===== src/rtl/wb_out_packer_pkg.sv =====
// Shared types for the writeback output streamer: FSM states and the read-tag
// carried alongside each advance strobe.
package wb_out_packer_pkg;

  typedef enum logic [1:0] {
    IDLE,
    RUN,
    DRAIN,
    DONE
  } wb_state_e;

  typedef struct packed {
    logic valid;
    logic sel;
    logic last;
  } wb_tag_t;

endpackage


===== src/rtl/wb_skid_fifo.sv =====
// Show-ahead skid FIFO with registered occupancy; push while full is accepted
// when a pop happens in the same cycle.
module wb_skid_fifo #(
  parameter int unsigned WIDTH = 8,
  parameter int unsigned DEPTH = 4
) (
  input  logic                     clk,
  input  logic                     rst,
  input  logic                     push,
  input  logic [WIDTH-1:0]         din,
  input  logic                     pop,
  output logic [WIDTH-1:0]         dout,
  output logic [$clog2(DEPTH):0]   count,
  output logic                     full,
  output logic                     empty
);
  localparam int unsigned AW = $clog2(DEPTH);

  logic [WIDTH-1:0] mem [DEPTH];
  logic [AW-1:0]    rd_ptr;
  logic [AW-1:0]    wr_ptr;
  logic             do_push;
  logic             do_pop;

  assign empty   = (count == '0);
  assign full    = (count == (AW+1)'(DEPTH));
  assign do_pop  = pop && !empty;
  assign do_push = push && (!full || do_pop);
  assign dout    = mem[rd_ptr];

  always_ff @(posedge clk) begin
    if (rst) begin
      rd_ptr <= '0;
      wr_ptr <= '0;
      count  <= '0;
      for (int unsigned i = 0; i < DEPTH; i++) mem[i] <= '0;
    end else begin
      if (do_push) begin
        mem[wr_ptr] <= din;
        wr_ptr      <= wr_ptr + AW'(1);
      end
      if (do_pop) rd_ptr <= rd_ptr + AW'(1);
      case ({do_push, do_pop})
        2'b10:   count <= count + (AW+1)'(1);
        2'b01:   count <= count - (AW+1)'(1);
        default: count <= count;
      endcase
    end
  end

endmodule


===== src/rtl/wb_out_packer.sv =====
// Writeback output streamer: paces the controller's buffer walk under a credit
// limit, tags each read, and streams captured beats out with tlast/tile_done.
module wb_out_packer
  import wb_out_packer_pkg::*;
#(
  parameter int unsigned DATA_W     = 256,
  parameter int unsigned RD_LAT     = 1,
  parameter int unsigned FIFO_DEPTH = 4
) (
  input  logic              clk,
  input  logic              rst,
  input  logic              wb_tile_start,
  input  logic [15:0]       bs_bw_out_times,
  input  logic [15:0]       bp_bw_out_times,
  output logic              wb_valid_out,
  input  logic              wb_bs_bp_sel,
  input  logic              wb_tile_end,
  input  logic [DATA_W-1:0] bs_rd_data,
  input  logic [DATA_W-1:0] bp_rd_data,
  output logic [DATA_W-1:0] m_tdata,
  output logic              m_tvalid,
  input  logic              m_tready,
  output logic              m_tlast,
  output logic              tile_done,
  output logic              busy,
  output logic              err_proto
);
  localparam int unsigned   CW      = $clog2(FIFO_DEPTH) + 1;
  localparam logic [CW:0]   DEPTH_C = (CW+1)'(FIFO_DEPTH);

  wb_state_e       state, state_nx;
  logic [16:0]     total;
  logic [16:0]     issued;
  logic [15:0]     bs_beats;
  wb_tag_t         pipe [RD_LAT];
  wb_tag_t         tap;
  logic [CW-1:0]   inflight;
  logic [CW-1:0]   fifo_count;
  logic [CW:0]     outstanding;
  logic            fifo_full, fifo_empty;
  logic [DATA_W:0] fifo_din, fifo_dout;
  logic            accept, strobe, strobe_last, is_bs, pop;

  always_comb begin
    inflight = '0;
    for (int unsigned i = 0; i < RD_LAT; i++)
      inflight = inflight + CW'(pipe[i].valid);
  end

  assign outstanding  = {1'b0, fifo_count} + {1'b0, inflight};
  assign accept       = wb_tile_start && (state == IDLE);
  assign strobe       = (state == RUN) && (issued != total) && !fifo_full
                        && (outstanding < DEPTH_C);
  assign strobe_last  = (issued == total - 17'd1);
  assign is_bs        = (issued < {1'b0, bs_beats});
  assign pop          = m_tvalid && m_tready;
  assign tap          = pipe[RD_LAT-1];
  assign fifo_din     = {tap.last, tap.sel ? bs_rd_data : bp_rd_data};

  assign wb_valid_out = strobe;
  assign busy         = (state != IDLE);
  assign tile_done    = (state == DONE);
  assign m_tvalid     = !fifo_empty;
  assign m_tdata      = fifo_dout[DATA_W-1:0];
  assign m_tlast      = fifo_dout[DATA_W] && m_tvalid;

  // Zero-length tiles spend one RUN cycle (no strobe) so tile_done lands at start+2.
  // DRAIN exits on the cycle the final beat pops so tile_done follows it directly.
  always_comb begin
    state_nx = state;
    case (state)
      IDLE:    if (accept) state_nx = RUN;
      RUN:     if (total == '0) state_nx = DONE;
               else if (strobe && strobe_last) state_nx = DRAIN;
      DRAIN:   if (inflight == '0 &&
                   (fifo_empty || (fifo_count == CW'(1) && pop))) state_nx = DONE;
      DONE:    state_nx = IDLE;
      default: state_nx = IDLE;
    endcase
  end

  always_ff @(posedge clk) begin
    if (rst) begin
      state     <= IDLE;
      total     <= '0;
      issued    <= '0;
      bs_beats  <= '0;
      err_proto <= 1'b0;
      for (int unsigned i = 0; i < RD_LAT; i++) pipe[i] <= '0;
    end else begin
      state <= state_nx;
      if (accept) begin
        total    <= {1'b0, bs_bw_out_times} + {1'b0, bp_bw_out_times};
        issued   <= '0;
        bs_beats <= bs_bw_out_times;
      end else if (strobe) begin
        issued <= issued + 17'd1;
      end
      pipe[0] <= '{valid: strobe, sel: wb_bs_bp_sel, last: strobe && strobe_last};
      for (int unsigned i = 1; i < RD_LAT; i++) pipe[i] <= pipe[i-1];
      if (wb_tile_start && state != IDLE) err_proto <= 1'b1;
      if (strobe && ((wb_tile_end != strobe_last) || (wb_bs_bp_sel != is_bs)))
        err_proto <= 1'b1;
    end
  end

  wb_skid_fifo #(
    .WIDTH(DATA_W + 1),
    .DEPTH(FIFO_DEPTH)
  ) u_fifo (
    .clk   (clk),
    .rst   (rst),
    .push  (tap.valid),
    .din   (fifo_din),
    .pop   (pop),
    .dout  (fifo_dout),
    .count (fifo_count),
    .full  (fifo_full),
    .empty (fifo_empty)
  );

endmodule


===== config.mk =====
export PLATFORM = ihp-sg13g2
export DESIGN_NAME = wb_out_packer
export DESIGN_NICKNAME = d
export VERILOG_FILES = /design/src/rtl/wb_out_packer_pkg.sv /design/src/rtl/wb_skid_fifo.sv /design/src/rtl/wb_out_packer.sv
export SDC_FILE = /design/constraint.sdc
export NUM_CORES = 2
export LEC_CHECK = 0
export ABC_CLOCK_PERIOD_IN_PS = 1820
export BUFFER_PORTS_ARGS = -buffer_cell sg13g2_buf_2
export CORE_MARGIN = 35
export CORE_UTILIZATION = 40
export CTS_CLUSTER_SIZE = 8
export DETAILED_ROUTE_END_ITERATION = 7
export GPL_TIMING_DRIVEN = 0
export MAX_ROUTING_LAYER = Metal4
export PLACE_DENSITY_LB_ADDON = 0.3
export SYNTH_ARGS = -nofsm -noshare
export SYNTH_HDL_FRONTEND = slang
export SYNTH_HIERARCHICAL = 1
export SYNTH_SLANG_ARGS = --single-unit

===== constraint.sdc =====
create_clock -name clk -period 1.82 [get_ports clk]
set_clock_uncertainty 0.1 [all_clocks]
set_input_delay 0.273 -clock clk [delete_from_list [all_inputs] [get_ports clk]]
set_output_delay 0.273 -clock clk [all_outputs]
set_load 0.03 [all_outputs]

===== ihp-sg13g2_excerpts/config.mk =====
# From ihp-sg13g2/config.mk (excerpt)
# A value set with ?= is a default, which the design's own settings replace.
export DONT_USE_CELLS += \
sg13g2_lgcp_1 \
sg13g2_sighold \
sg13g2_slgcp_1 \
sg13g2_dfrbp_2
export IO_PLACER_V ?= Metal2
export IO_PLACER_H ?= Metal3
export CORE_MARGIN ?= 17.5
export PLACE_DENSITY ?= 0.65
export MIN_ROUTING_LAYER    ?= Metal2
export MAX_ROUTING_LAYER    ?= Metal5

===== ihp-sg13g2_excerpts/tech.lef =====
# From ihp-sg13g2/lef/sg13g2_tech.lef (excerpt)
LAYER Metal2
  TYPE ROUTING ;
  DIRECTION VERTICAL ;
  PITCH 0.48 ;
  WIDTH 0.20 ;
END Metal2
LAYER Metal3
  TYPE ROUTING ;
  DIRECTION HORIZONTAL ;
  PITCH 0.42 ;
  WIDTH 0.20 ;
END Metal3
LAYER Metal4
  TYPE ROUTING ;
  DIRECTION VERTICAL ;
  PITCH 0.48 ;
  WIDTH 0.20 ;
END Metal4
LAYER Metal5
  TYPE ROUTING ;
  DIRECTION HORIZONTAL ;
  PITCH 0.42 ;
  WIDTH 0.20 ;
END Metal5
# From ihp-sg13g2/lef/sg13g2_stdcell.lef (excerpt)
SITE CoreSite
  CLASS CORE ;
  SIZE 0.48 BY 3.78 ;
END CoreSite

===== ihp-sg13g2_excerpts/setRC.tcl =====
# From ihp-sg13g2/setRC.tcl (excerpt)
# Resistance in kohm and capacitance in pF, per um of wire. Final timing uses extracted values instead.
set_layer_rc -layer Metal2 -resistance 2.53519E-03 -capacitance 1.69121E-04
set_layer_rc -layer Metal3 -resistance 1.54329E-03 -capacitance 1.82832E-04
set_layer_rc -layer Metal4 -resistance 6.31424E-04 -capacitance 1.66454E-04
set_layer_rc -layer Metal5 -resistance 6.84051E-04 -capacitance 8.57431E-05
set_wire_rc -signal -resistance 2.07259E-03 -capacitance 1.73072E-04
set_wire_rc -clock -resistance 2.48603E-03 -capacitance 1.44812E-04

===== ihp-sg13g2_excerpts/cells.lib =====
/* Parts of the Liberty data used for synthesis and timing (excerpt, values as in the source).
   Cells: for some kinds of gate, the type with the most instances after synthesis. It also covers
   part of the worst setup path after layout. Some of that path's arcs have their delay table, in
   full. The other tables are samples, cut to their first index points. Everything else is left out.
   */
/* ihp-sg13g2/lib/sg13g2_stdcell_typ_1p20V_25C.lib */
library (sg13g2_stdcell_typ_1p20V_25C) {
  delay_model : table_lookup;
  capacitive_load_unit (1,pf);
  leakage_power_unit : "1pW";
  time_unit : "1ns";
  voltage_unit : "1V";
  nom_temperature : 25;
  nom_voltage : 1.2;
  operating_conditions (sg13g2_stdcell_typ_1p20V_25C) {
    process : 1;
    temperature : 25;
    voltage : 1.2;
  }
  power_lut_template (POWER_7x7ds1) {
    variable_1 : input_transition_time;
    variable_2 : total_output_net_capacitance;
  }
  lu_table_template (TIMING_DELAY_7x7ds1) {
    variable_1 : input_net_transition;
    variable_2 : total_output_net_capacitance;
  }
  power_lut_template (passive_POWER_7x1ds1) {
    variable_1 : input_transition_time;
  }
  cell (sg13g2_a21oi_1) {
    area : 9.072;
    cell_leakage_power : 114.477;
    pin (Y) {
      direction : "output";
      function : "!((A1*A2)+B1)";
    }
    pin (A1) {
      direction : "input";
      capacitance : 0.00301392;
    }
    pin (A2) {
      direction : "input";
      capacitance : 0.00304949;
    }
    pin (B1) {
      direction : "input";
      capacitance : 0.00287829;
    }
  }
  cell (sg13g2_and4_2) {
    area : 16.3296;
    pin (X) {
      direction : "output";
      function : "(A*B*C*D)";
      timing () {
        related_pin : "B";
        timing_sense : positive_unate;
        timing_type : combinational;
        cell_fall (TIMING_DELAY_7x7ds1) {
          index_1 ("0.0186, 0.0966, 0.174, 0.3294, 0.6408, 1.263, 2.5074");
          index_2 ("0.001, 0.0468, 0.078, 0.1296, 0.216, 0.36, 0.6");
          values ( \
            "0.081198, 0.147573, 0.183177, 0.240885, 0.336631, 0.49599, 0.761025", \
            "0.121714, 0.188887, 0.224604, 0.282343, 0.378155, 0.537477, 0.802614", \
            "0.150773, 0.220073, 0.256016, 0.313753, 0.409568, 0.568837, 0.833895", \
            "0.194211, 0.268375, 0.304295, 0.362024, 0.457948, 0.617071, 0.882255", \
            "0.255114, 0.338621, 0.375819, 0.433648, 0.529304, 0.688051, 0.953318", \
            "0.331139, 0.430309, 0.469568, 0.529024, 0.624236, 0.782602, 1.0465", \
            "0.419191, 0.543075, 0.584774, 0.650902, 0.746504, 0.904447, 1.1682" \
          );
        }
      }
    }
    pin (A) {
      direction : "input";
      capacitance : 0.00237367;
    }
    pin (B) {
      direction : "input";
      capacitance : 0.00249258;
    }
    pin (C) {
      direction : "input";
      capacitance : 0.00249039;
    }
    pin (D) {
      direction : "input";
      capacitance : 0.0024971;
    }
  }
  cell (sg13g2_dfrbpq_1) {
    area : 48.9888;
    cell_leakage_power : 510.516;
    pin (Q) {
      direction : "output";
      function : "IQ";
    }
    pin (CLK) {
      direction : "input";
      capacitance : 0.00276968;
      internal_power () {
        rise_power (passive_POWER_7x1ds1) {
          index_1 ("0.0186, 0.0966");
          values ( \
            "0.0110468, 0.0106605" \
          );
        }
      }
    }
    pin (D) {
      direction : "input";
      capacitance : 0.00141962;
    }
    pin (RESET_B) {
      direction : "input";
      capacitance : 0.00508666;
    }
    ff (IQ,IQN) {
      clear : "RESET_B'";
      clocked_on : "CLK";
      next_state : "D";
    }
  }
  cell (sg13g2_nand2_1) {
    area : 7.2576;
    cell_leakage_power : 81.2456;
    pin (Y) {
      direction : "output";
      function : "!(A*B)";
      internal_power () {
        related_pin : "B";
        rise_power (POWER_7x7ds1) {
          index_1 ("0.0186, 0.0966, 0.174");
          index_2 ("0.001, 0.0234, 0.039");
          values ( \
            "0.00191815, 0.00206323, 0.00203896", \
            "0.00176814, 0.00192937, 0.00193448", \
            "0.00188254, 0.00186873, 0.00190522" \
          );
        }
      }
    }
    pin (A) {
      direction : "input";
      capacitance : 0.00288593;
    }
    pin (B) {
      direction : "input";
      capacitance : 0.00297812;
    }
  }
  cell (sg13g2_nand4_1) {
    area : 10.8864;
    pin (Y) {
      direction : "output";
      function : "!(A*B*C*D)";
      timing () {
        related_pin : "B";
        timing_sense : negative_unate;
        timing_type : combinational;
        cell_fall (TIMING_DELAY_7x7ds1) {
          index_1 ("0.0186, 0.0966, 0.174, 0.3294, 0.6408, 1.263, 2.5074");
          index_2 ("0.001, 0.0234, 0.039, 0.0648, 0.108, 0.18, 0.3");
          values ( \
            "0.0712232, 0.249198, 0.371532, 0.573904, 0.912287, 1.4768, 2.41725", \
            "0.0971045, 0.281225, 0.404159, 0.607289, 0.945852, 1.51009, 2.45048", \
            "0.115536, 0.311595, 0.435433, 0.638403, 0.97753, 1.54208, 2.48256", \
            "0.142168, 0.366828, 0.495835, 0.701153, 1.0408, 1.60588, 2.54714", \
            "0.179651, 0.458491, 0.602686, 0.821321, 1.16821, 1.73442, 2.67545", \
            "0.235331, 0.597597, 0.774187, 1.02576, 1.4034, 1.98936, 2.93715", \
            "0.322433, 0.80121, 1.02814, 1.34115, 1.78887, 2.44142, 3.4374" \
          );
        }
      }
    }
    pin (A) {
      direction : "input";
      capacitance : 0.00287103;
    }
    pin (B) {
      direction : "input";
      capacitance : 0.00301034;
    }
    pin (C) {
      direction : "input";
      capacitance : 0.00302907;
    }
    pin (D) {
      direction : "input";
      capacitance : 0.00299934;
    }
  }
  cell (sg13g2_nor2b_1) {
    area : 9.072;
    cell_leakage_power : 130.258;
    pin (Y) {
      direction : "output";
      function : "!(A+!B_N)";
    }
    pin (A) {
      direction : "input";
      capacitance : 0.00292348;
    }
    pin (B_N) {
      direction : "input";
      capacitance : 0.00226593;
    }
  }
}

Word level (Yosys, flattened, before mapping)

Memories as Yosys holds them, arrays and structs flattened. A register that Yosys moved wholly into a read port is not among the register bits.
Cells that the tools add are included.

Bits in registers: 60
Bits in writable memories: 1031
Bits of input ports: 550
Output and inout port bits: 262
Word-level logic and storage cells: 85
Memories: 2

Add/subtract/negate cells: 8
Order comparisons: 2
Eq/ne operators: 14
Muxes and demuxes: 22
Reduce and logical (&&, ||, !) cells: 29

Memories:

| memory     | words | width | rd ports | clocked after Yosys merged registers in | wr ports | line                | source |
|---|---|---|---|---|---|---|---|
| u_fifo.mem | 4     | 257   | 1        | 1                                       | 4        | wb_skid_fifo.sv:19  | `logic [WIDTH-1:0] mem [DEPTH];` |
| pipe       | 1     | 3     | 1        | 0                                       | 1        | wb_out_packer.sv:35 | `wb_tag_t pipe [RD_LAT];` |

Operators by type and width:

| kind                                                                 | number |
|---|---|
| 257-bit two-way mux                                                  | 1 |
| 257-bit OR reduction                                                 | 1 |
| 256-bit two-way mux                                                  | 1 |
| 16-bit by 16-bit adder with 17-bit output                            | 1 |
| 17-bit by 1-bit adder with 17-bit output, second input constant      | 1 |
| 17-bit == test                                                       | 1 |
| 17-bit logical NOT                                                   | 1 |
| 17-bit by 16-bit < comparator with 1-bit output                      | 1 |
| 17-bit != test                                                       | 1 |
| 17-bit by 1-bit subtractor with 17-bit output, second input constant | 1 |
| 2-bit two-way mux                                                    | 7 |
| 1-bit logical AND                                                    | 13 |
| 1-bit two-way mux                                                    | 10 |
| 2-bit case mux with 4 select lines                                   | 1 |
| 2-bit == test, second input constant                                 | 3 |
| 3-bit logical NOT                                                    | 2 |
| 3-bit case mux with 2 select lines                                   | 1 |
| 2-bit nonzero test                                                   | 3 |
| 2-bit by 1-bit adder with 2-bit output, second input constant        | 2 |
| 3-bit by 1-bit adder with 4-bit output                               | 1 |
| 2-bit by 1-bit == test with 1-bit output, second input constant      | 2 |
| 4-bit by 3-bit < comparator with 1-bit output, second input constant | 1 |
| 2-bit != test, second input constant                                 | 2 |
| 3-bit by 1-bit adder with 3-bit output, second input constant        | 1 |
| 12 further kinds                                                     | 16 |

Longest topological paths before layout

Word-level depth: 11
Gate-level depth with buffers: 12
Gate-level depth less buffers: 10

Cells and area by module

The synthesis kept the hierarchy.

By module, submodules not included:

| module        | times used | cells each | area an instance (sq um) | sequential area each (sq um) |
|---|---|---|---|---|
| wb_skid_fifo  | 1          | 4860       | 96522.4                  | 50801.4 |
| wb_out_packer | 1          | 866        | 12704.1                  | 2743.4 |

Worst setup path before layout

OpenSTA, ideal clock, no wires.

Kind: flip-flop to flip-flop
Start point: register u_fifo.count[0]
End point: register issued[16]
Setup time: 0.124 ns
Arrival time: 1.555 ns
Data required time: 1.596 ns
Setup slack: 0.041 ns
Cell stages (with the launch flop): 13
Path buffers: 2
Period minus slack after synthesis: 1.779 ns
Path through: dfrbpq_1 buf_16 nand2b_2 nor2_1 nor2_1 nand3_1 a21oi_2 and4_1 and3_1 buf_2 nand4_1 xor2_1 nor2_1

Longest elaborated chain between the ends: 4
Elaborated cells on any way between the ends: 6
Classes of those cells: add/sub (1); order compare (1); eq/ne (1); reduce/logical (3)

Ends and longest elaborated chain:

| what                   | line                | source |
|---|---|---|
| start, declared        | wb_skid_fifo.sv:13  | `output logic [$clog2(DEPTH):0] count,` |
| start signal, assigned | wb_skid_fifo.sv:44  | `2'b10: count <= count + (AW+1)'(1);` |
| start signal, assigned | wb_skid_fifo.sv:45  | `2'b01: count <= count - (AW+1)'(1);` |
| start signal, assigned | wb_skid_fifo.sv:46  | `default: count <= count;` |
| 3-bit == test          | wb_skid_fifo.sv:26  | `assign full = (count == (AW+1)'(DEPTH));` |
| named net fifo_full    | wb_out_packer.sv:40 | `logic fifo_full, fifo_empty;` |
| 1-bit logical NOT      | wb_out_packer.sv:52 | `assign strobe = (state == RUN) && (issued != total) && !fifo_full` |
| 1-bit logical AND      | wb_out_packer.sv:52 |  |
| 1-bit logical AND      | wb_out_packer.sv:53 | `&& (outstanding < DEPTH_C);` |
| named net wb_valid_out | wb_out_packer.sv:15 | `output logic wb_valid_out,` |
| end signal, assigned   | wb_out_packer.sv:97 | `issued <= issued + 17'd1;` |
| end, declared          | wb_out_packer.sv:33 | `logic [16:0] issued;` |

The timed path passes the listed nets, and every way through them passes these cells.
A chain may end at the register's enable or synchronous reset.

Worst setup path in the final report

Start point: register total[15]
End point: register issued[16]

Longest elaborated chain between the ends: 4

Ends and longest elaborated chain:

| what                           | line                | source |
|---|---|---|
| start, declared                | wb_out_packer.sv:32 | `logic [16:0] total;` |
| start signal, assigned         | wb_out_packer.sv:93 | `total <= {1'b0, bs_bw_out_times} + {1'b0, bp_bw_out_times};` |
| 17-bit != test                 | wb_out_packer.sv:52 |  |
| 1-bit logical AND (2 in a row) | wb_out_packer.sv:52 |  |
| 1-bit logical AND              | wb_out_packer.sv:53 |  |

No other way between the ends.

Cells and area after synthesis, for the excerpt's cell types

Instances and area:

| library cell     | number | area of all instances (sq um) |
|---|---|---|
| nand2_1          | 1552   | 11263.8 |
| dfrbpq_1         | 1093   | 53544.8 |
| a21oi_1          | 833    | 7557.0 |
| nor2b_1          | 536    | 4862.6 |
| nand4_1          | 13     | 141.5 |
| other types (35) | 1699   | 31856.8 |
| all cells        | 5726   | 109226.5 |

Slew, load and delay along the final worst setup path

With extracted wires. A load is pins plus wire; the timer also models wire resistance, so a delay can differ from the table's value at that load.

Kind: flip-flop to flip-flop
Launch clock arrival: 0.4272 ns

Arcs:

| library cell | pins     | edges        | input wire delay (ns) | input slew (ns) | output load (pF) | cell delay (ns) | arrival at the output (ns) |
|---|---|---|---|---|---|---|---|
| dfrbpq_1     | CLK -> Q | rise -> rise | 0.0000                | 0.0252          | 0.0254           | 0.2299          | 0.6571 |
| xnor2_1      | B -> Y   | rise -> rise | 0.0008                | 0.1088          | 0.0147           | 0.1660          | 0.8238 |
| nand4_1      | B -> Y   | rise -> fall | 0.0001                | 0.1534          | 0.0124           | 0.2089          | 1.0328 |
| nor4_2       | B -> Y   | fall -> rise | 0.0002                | 0.1767          | 0.0150           | 0.2345          | 1.2675 |
| buf_1        | A -> X   | rise -> rise | 0.0003                | 0.1863          | 0.0089           | 0.1297          | 1.3975 |
| a21oi_2      | A1 -> Y  | rise -> fall | 0.0001                | 0.0495          | 0.0178           | 0.0849          | 1.4825 |
| buf_1        | A -> X   | fall -> fall | 0.0001                | 0.0833          | 0.0093           | 0.1006          | 1.5832 |
| buf_8        | A -> X   | fall -> fall | 0.0000                | 0.0389          | 0.0441           | 0.0872          | 1.6705 |
| and4_2       | B -> X   | fall -> fall | 0.0020                | 0.0317          | 0.0188           | 0.1137          | 1.7861 |
| and3_1       | C -> X   | fall -> fall | 0.0004                | 0.0459          | 0.0033           | 0.0885          | 1.8751 |
| buf_2        | A -> X   | fall -> fall | 0.0000                | 0.0233          | 0.0238           | 0.0936          | 1.9687 |
| nand4_1      | A -> Y   | fall -> rise | 0.0004                | 0.0481          | 0.0066           | 0.0545          | 2.0236 |
| xor2_1       | B -> X   | rise -> rise | 0.0001                | 0.0549          | 0.0042           | 0.1078          | 2.1315 |
| nor2_1       | B -> Y   | rise -> fall | 0.0000                | 0.0658          | 0.0033           | 0.0418          | 2.1733 |

Arrival time: 2.1733 ns
Data required time: 2.0193 ns
Setup slack: -0.1540 ns

==> flow_summary.toml <==
[route]
viasPerCell = 5.87
dr_total_vias = 51800
drc = 0
first_iter_violations = 2777
drt-pass1-iter-count = 5
ant_nets = 0
drt_wl_total_mm = 330
drt-wirelength-per-cell_um = 37.3

[power]
seq_power_share_pct = 48.8
cellInternalPower_w = 0.0570
p_sw_share_pct = 19.7
power_leakage_nw = 8540
switchingPower_w = 0.0140
vdd_ir_drop_max_mv = 15.6
clock_power_share_pct = 33.2
comb_power_share_pct = 17.9
p_per_area_nw_per_um2 = 445
power_w = 0.0710

[placed_design]
io_buffers = 807
gp_routability_congestion = 0.729
dp_hpwl_mm = 246

[clock_network]
clock_path_buffers = 4
cts_max_level = 5
cts_tree = "built"
clockRootBuffer = "buf_16"
numCtsBuffers = 186
cts_sinks = 1093
cts.clk_slew.worst_paths_ns = 0.03
worstSkewPairLatency_ns = 0.43

[timing]
finalMaxSlewViolations = 0
tightest_slew_ns = 0.414
fanout_violations = 1
min_period_ns = 1.97
final.setup.tns_ns = -6.09
rsz0062_at_grt = "yes"
finalSetupViolations = 172
slew_headroom_pct = 83.5
fmaxAchievable_mhz = 507
hold_viol = 0
setup_ws_ns = -0.154
period_share_pct = 108

[worst_setup_path]
reg2reg_depth = 13
start_kind = "flip-flop"
worstPathMaxFanout = 6
worstPathCellList = "xnor2_1, nand4_1, nor4_2, buf_1, a21oi_2, buf_1, buf_8, and4_2, and3_1, buf_2, nand4_1, xor2_1, nor2_1"
path_class = "flip-flop to flip-flop"
end_kind = "flip-flop"
worst_path_max_delay_cell = "dfrbpq_1"
reg2reg_slack_ns = -0.15
timing.rr.end = "issued[16]"
max_stage_delay_ns = 0.23
r2r-start = "total[15]"
cp.arrival_ns = 2.17
cp.required_ns = 2.02

[finish]
n_antenna_cell = 0
nets = 9372
drive_gt1_share_pct = 24.6
fill_cells = 13000
area_growth_pct = 46.2
final_cell_mix = "nand2_1 (1379), tiehi (1093), dfrbpq_1 (1080)"
final_common_cell = "nand2_1"

[floorplan]
placementRows = 137
dieHeight_um = 593
nWellTaps = 0
dieWidth_um = 593
io_pins = 812
core_area_um2 = 270000
start_util_pct = 40.4
die-area_um2 = 351000

[status]
violations = "max-fanout violations, negative setup slack"
run_status = "finished with violations"

[worst_hold_path]
whs_path_depth = 4
hp-start = "bs_rd_data[37]"
min_to = "u_fifo/mem[3][37]"
holdCritPathClass = "input pin to flip-flop"

[global_routing]
grt_max_degree = 17
grt_overflow = 0
grt_pass1_vias = 52500
grt_pass1_wl_mm = 453
grt_use_total_pct = 15.6
antenna_found_initial = 3

[synth]
synth_top_area_share_pct = 49.0
synth_top_cell_by_area = "dfrbpq_1"
synthTopCellsByArea = "dfrbpq_1 (49%), nand2_1 (10%), mux4_1 (9.0%), mux2_1 (8.6%), a21oi_1 (6.9%)"
synth_seq_cells = 1093
yosysWarnings = 4
syn_inst = 5726
netlist_area_um2 = 109000
ys_seq_area_share_pct = 49.0
synth.avg_cell_area_um2 = 19.1
yosysUniqueCellTypes = 40

[job]
drv_cap = 0
-- power groups by stage --
stage	Sequential [W]	Combinational, W	Clock (W)
global placement	0.0349	0.00930	0
floorplan	0.0348	0.00639	0
CTS	0.0346	0.0112	0.0236
detailed placement	0.0349	0.00967	0
finish	0.0347	0.0127	0.0236
global route	0.0347	0.0134	0.0246
-- worst max-delay path, delay by kind of cell (launching register included) --
kind	cells	cell delay (ns)
AND/OR/NAND/NOR	6	0.73
buffers and inverters	4	0.41
XOR/XNOR	2	0.28
flip-flops	1	0.23
AO/OA/AOI/OAI	1	0.08
-- timing repair --
action	in CTS	in global routing
hold buffers	352	3
pin swaps	17	187
endpoints found under the hold margin	467	2
gates resized for setup	699	1250
endpoints found under the setup margin	1310	1141
setup buffers	95	225
-- Yosys cell counts --
cell      number
a21o_2         2
nor3_1        12
a21oi_2        2
nand2_2       70
nor4_2         2
a22oi_1       11
buf_8        165
nand2b_2       1
buf_4         15
xor2_1        23
or2_1          8
dfrbpq_1    1093
inv_1         35
or3_1          4
nand3_1       18
or3_2          1
nor2_2         1
a21oi_1      833
nor2b_1      536
and4_1         9
a21o_1         9
buf_16        45
nand3b_1       9
tiehi          2
and2_1        14
nand2b_1      19
o21ai_1       38
xnor2_1       47
mux4_1       257
or4_1          5
nand4_1       13
nor4_1         9
nor2_1        60
nor3_2         2
and3_1         1
buf_1        222
buf_2         56
a221oi_1       7
mux2_1       518
nand2_1     1552
-- flip-flops by register name, indices dropped and copies added (netlist names), named ones only --
signal	flops
u_fifo/mem	1028
issued	17
total	17
bs_beats	16
pipe	3
u_fifo/count	3
state	2
u_fifo/rd_ptr	2
u_fifo/wr_ptr	2
err_proto	1
-- per-layer routing --
layer	track usage [%]	wire length, um	up-vias
Metal5	-	0	-
Metal4	0.243	9160	0
Metal3	18.4	145000	1267
Metal2	27.7	176000	24800
Metal1	-	-	25700
-- logic make-up (layout without fill, tap and decap cells) --
kind of cell,Yosys count,count (layout),synth area share (%)
AO/OA/AOI/OAI,902,902,7.59
multiplexers,775,775,17.6
XOR/XNOR,70,70,0.930
flip-flops,1093,1093,49.0
other,2,1093,0.0133
AND/OR/NAND/NOR,2346,2346,17.1
buffers and inverters,538,2551,7.75
-- per-stage QoR --
step,area [um^2],hold slack (ns),utilization (%),std cells,setup slack (ns)
after floorplan,117000,0.175,-,6817,0.0413
after global placement,124000,0.185,46.0,7624,-0.848
after detailed placement,127000,0.190,47.1,8027,-1.36
after CTS,148000,0.000160,54.6,8666,-0.303
after global routing,160000,-0.00491,59.0,8830,-0.339
final,160000,0.123,59.0,8830,-0.154
-- cell type report --
cell class | count | area [um^2] | area share, %
Inverter | 35 | 191 | 0.119
Sequential cell | 1093 | 53600 | 33.5
Clock buffer | 196 | 8870 | 5.55
Multi-Input combinational cell | 4093 | 48700 | 30.5
Buffer | 469 | 9740 | 6.10
Timing Repair Buffer | 1851 | 30700 | 19.2
Tie cell | 1093 | 7930 | 4.97
-- worst max path at each step --
stage                     from            endpoint  depth (start not counted)  slack, ns
2_1_floorplan  u_fifo/count[0]          issued[16]                         12       0.04
3_3_place_gp        pipe[0][1]  u_fifo/mem[0][150]                          6      -0.85
3_5_place_dp        pipe[0][1]  u_fifo/mem[0][152]                          8      -1.36
4_1_cts              flip-flop         m_tdata[30]                          6      -0.30
5_1_grt               total[1]        wb_valid_out                          6      -0.34
6_report             total[15]          issued[16]                         13      -0.15
Power figures use the tool's default switching activity.
